===== src/rtl/exmem_pkg.sv =====
// Shared definitions for the EX/MEM stage register: control-bit positions inside the
// 6-bit ctrl bundle, the default-width entry layout, and an entry-width helper.
package exmem_pkg;

  localparam int unsigned CTRL_W        = 6;
  localparam int unsigned CTRL_MEMREAD  = 5;
  localparam int unsigned CTRL_MEMWRITE = 4;
  localparam int unsigned CTRL_MEMTOREG = 3;
  localparam int unsigned CTRL_REGWRITE = 2;
  localparam int unsigned CTRL_PCSRC    = 1;
  localparam int unsigned CTRL_JTOPC    = 0;

  localparam int unsigned DEF_DATA_W = 32;
  localparam int unsigned DEF_REG_AW = 5;

  // Field order here is the packing order used by every stage instance.
  typedef struct packed {
    logic [DEF_DATA_W-1:0] alu;
    logic [DEF_DATA_W-1:0] imm;
    logic [DEF_DATA_W-1:0] branch_addr;
    logic [DEF_DATA_W-1:0] jump_addr;
    logic [DEF_REG_AW-1:0] wreg;
    logic [CTRL_W-1:0]     ctrl;
  } exmem_entry_t;

  function automatic int unsigned entry_w(int unsigned data_w, int unsigned reg_aw);
    return 4 * data_w + reg_aw + CTRL_W;
  endfunction

endpackage


===== src/rtl/exmem_entry_reg.sv =====
// One valid bit plus payload, updated on the falling clock edge. Clear wins over load
// for the valid bit; the payload only changes on load and is zeroed by reset.
module exmem_entry_reg #(
  parameter int unsigned W = 1
) (
  input  logic         clk,
  input  logic         rst_n,
  input  logic         load,
  input  logic         clear,
  input  logic [W-1:0] d,
  output logic         valid,
  output logic [W-1:0] q
);

  always_ff @(negedge clk or negedge rst_n) begin
    if (!rst_n) begin
      valid <= 1'b0;
      q     <= '0;
    end else begin
      if (clear) begin
        valid <= 1'b0;
      end else if (load) begin
        valid <= 1'b1;
      end
      if (load) begin
        q <= d;
      end
    end
  end

endmodule


===== src/rtl/exmem_stage_reg.sv =====
// EX/MEM pipeline register with valid/ready handshake, flush, redirect and forward taps.
// Define EXMEM_SKID_EN for a two-entry (main + skid) buffer with a registered in_ready.
module exmem_stage_reg
  import exmem_pkg::*;
#(
  parameter int unsigned DATA_W = 32,
  parameter int unsigned REG_AW = 5
) (
  input  logic              CLK,
  input  logic              RSTn,
  input  logic              flush,
  input  logic              in_valid,
  output logic              in_ready,
  input  logic [DATA_W-1:0] in_alu,
  input  logic [DATA_W-1:0] in_imm,
  input  logic [DATA_W-1:0] in_branch_addr,
  input  logic [DATA_W-1:0] in_jump_addr,
  input  logic [REG_AW-1:0] in_wreg,
  input  logic [CTRL_W-1:0] in_ctrl,
  output logic              out_valid,
  input  logic              out_ready,
  output logic [DATA_W-1:0] out_alu,
  output logic [DATA_W-1:0] out_imm,
  output logic [REG_AW-1:0] out_wreg,
  output logic              out_memread,
  output logic              out_memwrite,
  output logic              out_memtoreg,
  output logic              out_regwrite,
  output logic              redirect_valid,
  output logic [DATA_W-1:0] redirect_pc,
  output logic              fwd_valid,
  output logic [REG_AW-1:0] fwd_addr,
  output logic [DATA_W-1:0] fwd_data
);

  typedef struct packed {
    logic [DATA_W-1:0] alu;
    logic [DATA_W-1:0] imm;
    logic [DATA_W-1:0] branch_addr;
    logic [DATA_W-1:0] jump_addr;
    logic [REG_AW-1:0] wreg;
    logic [CTRL_W-1:0] ctrl;
  } entry_t;

  localparam int unsigned EntryW = entry_w(DATA_W, REG_AW);

  entry_t            in_entry;
  entry_t            head;
  logic [EntryW-1:0] m_d;
  logic [EntryW-1:0] m_q;
  logic              m_valid;
  logic              m_load;
  logic              m_clear;
  logic              accept;
  logic              pop;

  assign in_entry = '{alu: in_alu, imm: in_imm, branch_addr: in_branch_addr,
                      jump_addr: in_jump_addr, wreg: in_wreg, ctrl: in_ctrl};
  assign head     = entry_t'(m_q);
  assign pop      = m_valid && out_ready;
  assign accept   = in_valid && in_ready && !flush;

`ifdef EXMEM_SKID_EN
  logic [EntryW-1:0] s_q;
  logic              s_valid;
  logic              s_load;
  logic              s_clear;

  // Skid is only ever occupied while main is, so !s_valid means a free slot.
  assign in_ready = !s_valid;

  always_comb begin
    m_load  = 1'b0;
    m_clear = 1'b0;
    m_d     = in_entry;
    s_load  = 1'b0;
    s_clear = flush;
    if (flush) begin
      m_clear = 1'b1;
    end else if (pop) begin
      if (s_valid) begin
        m_load  = 1'b1;
        m_d     = s_q;
        s_clear = 1'b1;
      end else if (accept) begin
        m_load = 1'b1;
      end else begin
        m_clear = 1'b1;
      end
    end else if (accept) begin
      if (m_valid) begin
        s_load = 1'b1;
      end else begin
        m_load = 1'b1;
      end
    end
  end

  exmem_entry_reg #(.W(EntryW)) u_skid (
    .clk   (CLK),
    .rst_n (RSTn),
    .load  (s_load),
    .clear (s_clear),
    .d     (in_entry),
    .valid (s_valid),
    .q     (s_q)
  );
`else
  assign in_ready = !m_valid || out_ready;
  assign m_load   = accept;
  assign m_clear  = flush || (pop && !accept);
  assign m_d      = in_entry;
`endif

  exmem_entry_reg #(.W(EntryW)) u_main (
    .clk   (CLK),
    .rst_n (RSTn),
    .load  (m_load),
    .clear (m_clear),
    .d     (m_d),
    .valid (m_valid),
    .q     (m_q)
  );

  assign out_valid    = m_valid;
  assign out_alu      = head.alu;
  assign out_imm      = head.imm;
  assign out_wreg     = head.wreg;
  assign out_memread  = head.ctrl[CTRL_MEMREAD] && m_valid;
  assign out_memwrite = head.ctrl[CTRL_MEMWRITE] && m_valid;
  assign out_memtoreg = head.ctrl[CTRL_MEMTOREG];
  assign out_regwrite = head.ctrl[CTRL_REGWRITE] && m_valid;

  // Jump takes priority over branch when both are flagged.
  assign redirect_valid = m_valid && (head.ctrl[CTRL_PCSRC] || head.ctrl[CTRL_JTOPC]);
  assign redirect_pc    = head.ctrl[CTRL_JTOPC] ? head.jump_addr : head.branch_addr;

  // Loads (MemtoReg) are not ready until MEM, and $0 is hardwired zero.
  assign fwd_valid = m_valid && head.ctrl[CTRL_REGWRITE] && !head.ctrl[CTRL_MEMTOREG] &&
                     (head.wreg != '0);
  assign fwd_addr  = head.wreg;
  assign fwd_data  = head.alu;

endmodule


===== config.mk =====
export PLATFORM = ihp-sg13g2
export DESIGN_NAME = exmem_stage_reg
export DESIGN_NICKNAME = d
export VERILOG_FILES = /design/src/rtl/exmem_pkg.sv /design/src/rtl/exmem_entry_reg.sv /design/src/rtl/exmem_stage_reg.sv
export SDC_FILE = /design/constraint.sdc
export NUM_CORES = 1
export LEC_CHECK = 0
export ABC_AREA = 0
export ABC_CLOCK_PERIOD_IN_PS = 2700
export BUFFER_PORTS_ARGS = -buffer_cell sg13g2_buf_1
export CORE_ASPECT_RATIO = 1.25
export CORE_UTILIZATION = 53
export DETAILED_ROUTE_END_ITERATION = 12
export PLACE_DENSITY_LB_ADDON = 0.2
export SETUP_SLACK_MARGIN = 0.15
export SYNTH_ARGS = -nofsm -noshare
export SYNTH_HDL_FRONTEND = slang
export SYNTH_SLANG_ARGS = --single-unit

===== constraint.sdc =====
create_clock -name CLK -period 2.7 [get_ports CLK]
set_clock_uncertainty 0.2 [all_clocks]
set_input_delay 0.54 -clock CLK [delete_from_list [all_inputs] [get_ports CLK]]
set_output_delay 0.54 -clock CLK [all_outputs]
set_load 0.05 [all_outputs]

Word level (Yosys, flattened, before mapping)

Cells that the tools add are included.

Register bits: 140
Input bits: 144
Output and inout port bits: 146
Logic and storage cells: 24

Muxes and demuxes: 3
Reduce and logical (&&, ||, !) cells: 19

Operator list:

| cell              | number |
|---|---|
| $mux 32           | 1 |
| $logic_and 1x1->1 | 10 |
| $reduce_bool 5->1 | 1 |
| $logic_not 1->1   | 4 |
| $logic_or 1x1->1  | 3 |
| $mux 1            | 2 |
| $reduce_bool 2->1 | 1 |

Logic depth before layout (Yosys ltp)

Gate-level depths: netlist of the first run.

Depth after elaboration: 8
Mapped depth: 6

Hierarchy

From an unflattened synthesis of the first run, not the netlist that was laid out.

Cells, all modules: 385
Area total of the unflattened synthesis: 11145.9 µm²

By module, submodules not included:

| module          | times used | cells an instance | area an instance (µm²) | sequential area each (µm²) |
|---|---|---|---|---|
| exmem_entry_reg | 1          | 298               | 9981.0                 | 6858.4 |
| exmem_stage_reg | 1          | 87                | 1164.8                 | 0.0 |

==> results of run 1 <==
[worst register-to-register path: cells and delay by family (launching register included)]
family | cells | stage delay (ns)
and+or+nand+nor | 2 | 0.20
muxes | 1 | 0.18
buffers and inverters | 5 | 0.46
DFF | 1 | 0.21
[layout make-up]
type	count	area share (%)
clock buffer	49	7.44
clock inverter	152	4.09
inverter	3	0.153
multi-input combinational	182	16.3
sequential	140	34.6
timing repair buffer	436	37.4
[path summary, 6_finish.rpt]
check / from / end / slack (ns) / cells after the start
worst min register to register: u_main.q[38] / u_main.q[38] / 0.12 / 1
worst min-delay path: u_main.q[38] / u_main.q[38] / 0.12 / 1
worst max register to register: u_main.valid / u_main.q[83] / 1.32 / 8
min in group asynchronous: RSTn / u_main.q[84] / 1.62 / 2
worst max-delay path: u_main.q[6] / fwd_valid / -0.55 / 4
max in group asynchronous: RSTn / u_main.q[64] / 0.36 / 3
[metal layers]
metal	vias to the layer above	share of wire [%]
Metal4	0	6.1
Metal3	262	36
Metal1	2597	-
Metal2	3018	58
Metal5	-	0
[cells by family (layout without fill, tap and decap cells)]
group           after synthesis  count (layout)
compound gates                2               2
simple gates                  9               9
buf+inv                     130             640
mux                         171             171
flops                       140             140
[stage by stage]
step | worst slack [ns] | utilization [%] | std cells | hold slack, ns | area (µm²)
2_1_floorplan | -0.231 | - | 452 | 0.0967 | 11700
3_3_place_gp | -0.301 | 66.2 | 688 | 0.108 | 14100
6_report | -0.547 | 94.6 | 962 | 0.124 | 20200
5_1_grt | -0.598 | 94.6 | 962 | 0.125 | 20200
3_5_place_dp | -0.314 | 66.2 | 688 | 0.110 | 14100
4_1_cts | -0.465 | 89.0 | 925 | 0.117 | 19000
[registers in the layout, summed over array words and instances, names as in the netlist]
register,flops
u_main.q,139
u_main.valid,1
[cells in the final DEF, fill, tap and decap left out]
cell type    n
mux2_1     139
inv_2        1
buf_8      204
inv_8        1
buf_16      58
dfrbpq_1    67
nor3_2       1
buf_1      219
nand2b_2     1
mux2_2      32
nor4_2       1
buf_2        4
inv_1      153
nor2b_2      1
and2_2       3
nand2_2      1
a21oi_1      1
o21ai_1      1
nor2b_1      1
dfrbpq_2    73
[power groups by stage]
stage,logic [mW],registers [mW],clock network [mW]
6_report,2.47,3.48,3.30
5_1_grt,2.54,3.49,3.45
4_1_cts,2.25,3.44,3.01
3_5_place_dp,1.73,3.35,0.223
3_3_place_gp,1.71,3.34,0.223
2_1_floorplan,1.22,3.31,0.223
[timing repair]
action	4_1_cts	5_1_grt
setup buffers	37	37
resized for setup	431	64
pin swaps	3	3
setup endpoints to repair	246	237
gates cloned	0	0
endpoints found under the hold margin	0	0
==> out/metrics.csv, run 1 <==
metric,value,unit
status,"finished, violations left",
failing checks,"fanout limit, setup timing",
Tightest Hold Check Type,flop to flop,
CP max stage delay,0.21,ns
Metal2 Use GR,39.9,%
global-route track usage on Metal4,1.57,%
fill cell count,335,
total grt overflow,0,
Sink Count,140,
post-synthesis compound-gate area fraction,0.158,%
Max rail drop VDD,9030,µV
# Taps,0,
RSZ-0062 raised after global routing,true,
fin. max-slew vios,0,
Int Power,6.51,mW
"Net Count, Synth",596,
synth-to-layout area growth,75.6,%
P_sw,2.74,mW
Final Power,9.25,mW
Top Family by Delay on Critical Path,simple AND/OR/NAND/NOR gates,
sequential-to-total area share from yosys stat,59.6,%
CP Data Arrival Time,2.51,ns
final-report setup violation count,146,
Most Crowded Layer GR,Metal2,
TritonCTS clock tree,built,
Initial DRC Count,513,
Register Area,6990,µm²
commonest cells in the synthesized netlist,"mux2_1 (171), dfrbpq_1 (140), buf_1 (107)",
ANT nets after route,0,
Die W,167,µm
total CTS buffers,49,
initial antenna violation count,0,
Initial Utilization,53.9,%
H-tree levels,5,
Core Footprint,21400,µm²
total via count in the routed design,5877,
Ant. Diodes,0,
Clock transition at path regs,0.05,ns
Required @ worst endpoint,1.96,ns
DRC Markers,0,
largest net degree at the start of global routing,17,
setup TNS,-28.28,ns
Multi-input gate area,3300,µm²
Ports,290,
P per Cell Area,458,nW/µm²
DR WL Metal4,2540,µm
crit-path cells,"nor4_2, nor2b_2, nor3_2, buf_8",
Slew @ Worst Pin,0.248,ns
Seq pwr share,37.6,%
fin worst setup slack,-0.547,ns
Buffers on Ports,289,
share of cells above drive strength 1,39.6,%
Logic pwr share,26.7,%
crit path kind,flop to primary output,
Avg Vias per Cell,6.11,
# hold bufs at CTS,0,
gpl congestion,0.645,
Synth Area per Inst,25.5,µm²
Clock Tree Buf Depth,3,
Metal3 Usage GRT,18.4,%
synthesized area,11500,µm²
max-fanout violation count,1,
main flop type after synthesis,dfrbpq_1,
largest family of logic cells by synthesized area,multiplexers,
cell taking the most area after synthesis,dfrbpq_1,
post-synthesis simple-gate area fraction,0.757,%
Static Leak,405,nW
die height,200,µm
Final nets,1096,
Worst-Skew Late Latency,0.39,ns
Metal3 WL post-DR,14800,µm
XOR/XNOR share of the synthesized area,0,%
Worst setup SP type,flop,
WL final,41600,µm
slowest CP cell,dfrbpq_2,
crit end category,primary output,
Pre-antenna DRT Iters,4,
Wirelength per Cell,43.2,µm
Synth cell types,16,
Post-DP HPWL,20200,µm
WL Metal2,24200,µm
Buf/Inv on CP,1,
Rel. slew slack,90.1,%
top post-synthesis cells by area,"dfrbpq_1 (60%), mux2_1 (27%), buf_1 (6.7%)",
die area,33300,µm²
GRT Total Usage,14.2,%
row cnt,43,
multiplexer share of the synthesized area,27.0,%
Sw Share,29.6,%
most common cell in the netlist,mux2_1,
Hold Fails Final Rpt,0,
Synth Register Bits,140,
Ys Warns,1,
top cell type's share of synthesized area,59.6,%
first-pass GRT wire length,50300,µm
Syn Inst Count,452,
CP Max Fanout,2,
clk root buf,buf_8,
Clock Power Share,35.7,%
vias in the first global route,5666,
# Max-Cap Violations,0,
(Power assumes the default switching activity.)
==> run 2: changes to the inputs <==
ABC_CLOCK_PERIOD_IN_PS = 3700   (was 2700)
CORE_UTILIZATION = 49   (was 53)
clock period = 3.7 ns   (was 2.7 ns; I/O delays follow)
==> out/metrics.csv, run 2 (synthesis gave the netlist of run 1 again) <==
metric,value,unit
WL final,31200,µm
clk root buf,buf_8,
fin. max-slew vios,0,
RSZ-0062 raised after global routing,true,
slowest CP cell,dfrbpq_2,
die area,35500,µm²
final-report setup violation count,34,
"commonest non-fill, non-tap cells in the layout","buf_1 (170), buf_8 (160), inv_1 (154)",
Clock Tree Buf Depth,3,
Worst-Skew Late Latency,0.38,ns
synth-to-layout area growth,55.7,%
P per Cell Area,349,nW/µm²
"most common cell after layout, fill and taps aside",buf_1,
Rel. slew slack,90.0,%
vias in the first global route,5174,
biggest regs,"u_main.q x139, u_main.valid x1",
Initial DRC Count,270,
Post-DP HPWL,20000,µm
CP Data Arrival Time,2.91,ns
Slew @ Worst Pin,0.250,ns
fin worst setup slack,-0.153,ns
share of cells above drive strength 1,34.8,%
Buffers on Ports,289,
Initial Utilization,50.6,%
# Taps,0,
Top reg by flops,u_main.q,
status,"finished, violations left",
# Max-Cap Violations,0,
H-tree levels,5,
ANT nets after route,0,
CP Max Fanout,7,
crit end category,primary output,
Inst Count DP,678,
Wirelength per Cell,34.9,µm
gpl congestion,0.622,
crit path kind,flop to primary output,
DRC Markers,0,
Die W,172,µm
Tightest Hold Check Type,flop to flop,
total grt overflow,0,
Ant. Diodes,0,
Buf/Inv on CP,3,
max reg flops,139,
Worst setup SP type,flop,
row cnt,44,
Core Footprint,22800,µm²
Avg Vias per Cell,5.42,
"most used cell, CP",buf_8,
Clock transition at path regs,0.02,ns
Hold Fails Final Rpt,0,
Required @ worst endpoint,2.76,ns
# hold bufs at CTS,0,
first-pass GRT wire length,40600,µm
GRT Total Usage,10.4,%
initial antenna violation count,0,
crit-path cells,"buf_8, buf_8, mux2_2, buf_8",
largest net degree at the start of global routing,17,
Ports,290,
failing checks,"fanout limit, setup timing",
Static Leak,530,nW
setup TNS,-4.61,ns
Final nets,1028,
Pre-antenna DRT Iters,4,
Top Family by Delay on Critical Path,buffers and inverters,
total via count in the routed design,4842,
total CTS buffers,49,
TritonCTS clock tree,built,
max-fanout violation count,1,
CP max stage delay,0.21,ns
Max rail drop VDD,4460,µV
Layout Cells excl Fill,894,
die height,206,µm
Sink Count,140,
run 2: cell count changes in the layout (fill, tap and decap cells not counted):
cell      previous run  this run
buf_1              219       170
buf_8              204       160
dfrbpq_1            67       104
dfrbpq_2            73        36
buf_16              58        25
buf_4                0        33
buf_2                4        29
mux2_1             139       150
mux2_2              32        21
and2_1               0         2
and2_2               3         1
inv_1              153       154
inv_8                1         0
run 2: report_power, final:
group	total, mW	internal (mW)	switching, mW
sequential	2.50	2.35	0.142
combinational	1.53	0.781	0.751
clock	2.23	1.41	0.820
run 2: timing repair:
item / 4_1_cts / 5_1_grt
gates cloned: 0 / 0
setup buffers: 8 / 8
pin swaps: 2 / 2
gates resized for setup: 219 / 156
endpoints found under the setup margin: 190 / 131
run 2: path summary, 6_finish.rpt:
check                        startpoint              end  slack [ns]  depth (start not counted)
max                         u_main.q[0]  redirect_pc[13]       -0.15                          4
min                        u_main.q[68]     u_main.q[68]        0.11                          1
max reg2reg                u_main.valid     u_main.q[90]        2.21                          7
min reg2reg                u_main.q[68]     u_main.q[68]        0.11                          1
max in group asynchronous          RSTn      u_main.q[1]        0.61                          4
min in group asynchronous          RSTn      u_main.q[4]        2.34                          2
run 2: layout make-up:
class	count	area [µm²]
clock inverter	152	827
sequential	140	6920
timing repair buffer	368	5380
clock buffer	49	1500
fill	767	4830
inverter	3	18.1
multi-input combinational	182	3270
run 2: stage by stage:
step	hold slack [ns]	setup WS [ns]	util [%]	total power [mW]	instance area [µm²]
after floorplan	0.0967	0.0624	-	3.43	11600
after global placement	0.107	-0.0930	59.6	3.78	13600
after detailed placement	0.110	-0.316	59.7	3.80	13600
after CTS	0.117	-0.175	74.0	5.99	16800
after global routing	0.123	-0.241	78.8	6.47	17900
final	0.114	-0.153	78.8	6.26	17900
run 2: worst reg2reg max path, delay by kind of cell (launching register included):
| family | cells | stage delay (ns) |
|---|---|---|
| mux | 1 | 0.22 |
| flops | 1 | 0.19 |
| simple gates | 2 | 0.22 |
| buf+inv | 4 | 0.54 |
run 2: layer usage:
| layer | share of wire, % | vias to the layer above | wire, µm | track usage (%) |
|---|---|---|---|---|
| Metal5 | 0 | - | 0 | 0 |
| Metal4 | 3.0 | 0 | 926 | 0 |
| Metal3 | 41 | 100 | 12700 | 15.6 |
| Metal2 | 56 | 2298 | 17600 | 27.1 |
| Metal1 | - | 2444 | - | - |
==> run 3: changes to the inputs <==
--- a/config.mk
+++ b/config.mk
@@ -8,3 +8,3 @@
 export ABC_AREA = 0
-export ABC_CLOCK_PERIOD_IN_PS = 3700
+export ABC_CLOCK_PERIOD_IN_PS = 4150
 export BUFFER_PORTS_ARGS = -buffer_cell sg13g2_buf_1
==> constraint.sdc (replaced) <==
create_clock -name CLK -period 4.15 [get_ports CLK]
set_clock_uncertainty 0.2 [all_clocks]
set_input_delay 0.2075 -clock CLK [delete_from_list [all_inputs] [get_ports CLK]]
set_output_delay 0.2075 -clock CLK [all_outputs]
set_load 0.05 [all_outputs]
==> out/metrics.csv, run 3 (synthesis gave the netlist of run 1 again) <==
metric,value,unit
Core Footprint,22800,µm²
post-placement cell area,12700,µm²
max-fanout violation count,1,
# Taps,0,
synth-to-layout area growth,30.4,%
row cnt,44,
Final nets,1011,
Clock Tree Buf Depth,3,
Max rail drop VDD,2640,µV
fill cell count,1057,
Tightest Hold Check Type,flop to flop,
crit path kind,flop to primary output,
"most common cell after layout, fill and taps aside",buf_1,
Post-DP HPWL,19300,µm
Avg Vias per Cell,5.05,
Die W,172,µm
Hold Fails Final Rpt,0,
vias in the first global route,5052,
Wirelength per Cell,28.7,µm
failing checks,fanout limit,
WHS,0.114,ns
final-report setup violation count,0,
total CTS buffers,49,
Buffers on Ports,289,
CP Max Fanout,8,
WL final,25100,µm
P per Cell Area,333,nW/µm²
die height,206,µm
status,"finished, violations left",
total via count in the routed design,4427,
"commonest non-fill, non-tap cells in the layout","buf_1 (343), mux2_1 (171), inv_1 (155)",
largest net degree at the start of global routing,17,
share of cells above drive strength 1,6.73,%
max reg flops,139,
Top reg by flops,u_main.q,
Clock transition at path regs,0.03,ns
Ant. Diodes,0,
Slew @ Worst Pin,0.282,ns
DRC Markers,0,
setup TNS,0,ns
Required @ worst endpoint,3.74,ns
# Max-Cap Violations,0,
crit end category,primary output,
Worst-Skew Late Latency,0.38,ns
Worst setup SP type,flop,
Initial DRC Count,154,
Static Leak,601,nW
buffer count from post-CTS setup fixing,0,
gpl congestion,0.636,
clk root buf,buf_8,
Initial Utilization,50.6,%
TritonCTS clock tree,built,
Final Cell Area,15000,µm²
CP Data Arrival Time,3.41,ns
fin. max-slew vios,0,
Ports,290,
biggest regs,"u_main.q x139, u_main.valid x1",
die area,35500,µm²
RSZ-0062 raised after global routing,false,
post-layout util,66.0,%
Layout Cells excl Fill,877,
Sink Count,140,
ANT nets after route,0,
Inst Count DP,677,
first-pass GRT wire length,37400,µm
H-tree levels,5,
GRT Total Usage,9.43,%
Rel. slew slack,88.7,%
initial antenna violation count,0,
Pre-antenna DRT Iters,4,
total grt overflow,0,
## run 3: per-layer routing
layer | vias to the layer above | wire length, µm | GRT usage (%)
Metal5 | - | 0 | 0
Metal3 | 39 | 11200 | 14.8
Metal2 | 1984 | 13700 | 23.7
Metal1 | 2404 | - | -
Metal4 | 0 | 199 | 0
## run 3: final timing paths
check | from | end | slack [ns] | cells past startpoint
setup / recovery | u_main.q[0] | redirect_pc[5] | 0.33 | 4
hold / removal | u_main.q[95] | u_main.q[95] | 0.11 | 1
setup reg to reg | u_main.valid | u_main.q[99] | 2.55 | 6
hold reg to reg | u_main.q[95] | u_main.q[95] | 0.11 | 1
max in group asynchronous | RSTn | u_main.q[17] | 1.07 | 4
min in group asynchronous | RSTn | u_main.q[84] | 2.03 | 1
## run 3: layout make-up
| class | instances | area, µm² | area share, % |
|---|---|---|---|
| clock buffer | 49 | 1500 | 10.0 |
| clock inverter | 152 | 827 | 5.51 |
| inverter | 3 | 16.3 | 0.109 |
| multi-input combinational | 182 | 3210 | 21.4 |
| sequential | 140 | 6860 | 45.7 |
| timing repair buffer | 351 | 2600 | 17.3 |
## run 3: what timing repair did
action,4_1_cts,5_1_grt
resized for setup,0,1
hold buffers,0,0
setup endpoints to repair,0,8
## run 3: through the flow
step | power, mW | setup slack [ns]
2_1_floorplan | 3.05 | 0.692
3_3_place_gp | 3.21 | 0.506
3_5_place_dp | 3.22 | 0.458
4_1_cts | 5.02 | 0.214
5_1_grt | 5.21 | 0.250
6_report | 5.00 | 0.331
## run 3: worst max-delay path: stages, from the launching register on
cell and delay, ns:
dfrbpq_2 0.26, buf_2 0.16, buf_2 0.16, mux2_1 0.19
buf_1 0.19
## run 3: report_power, final
part | total [mW] | switching [mW] | internal (mW)
clock | 1.94 | 0.683 | 1.26
combinational | 0.887 | 0.604 | 0.283
sequential | 2.17 | 0.0884 | 2.08
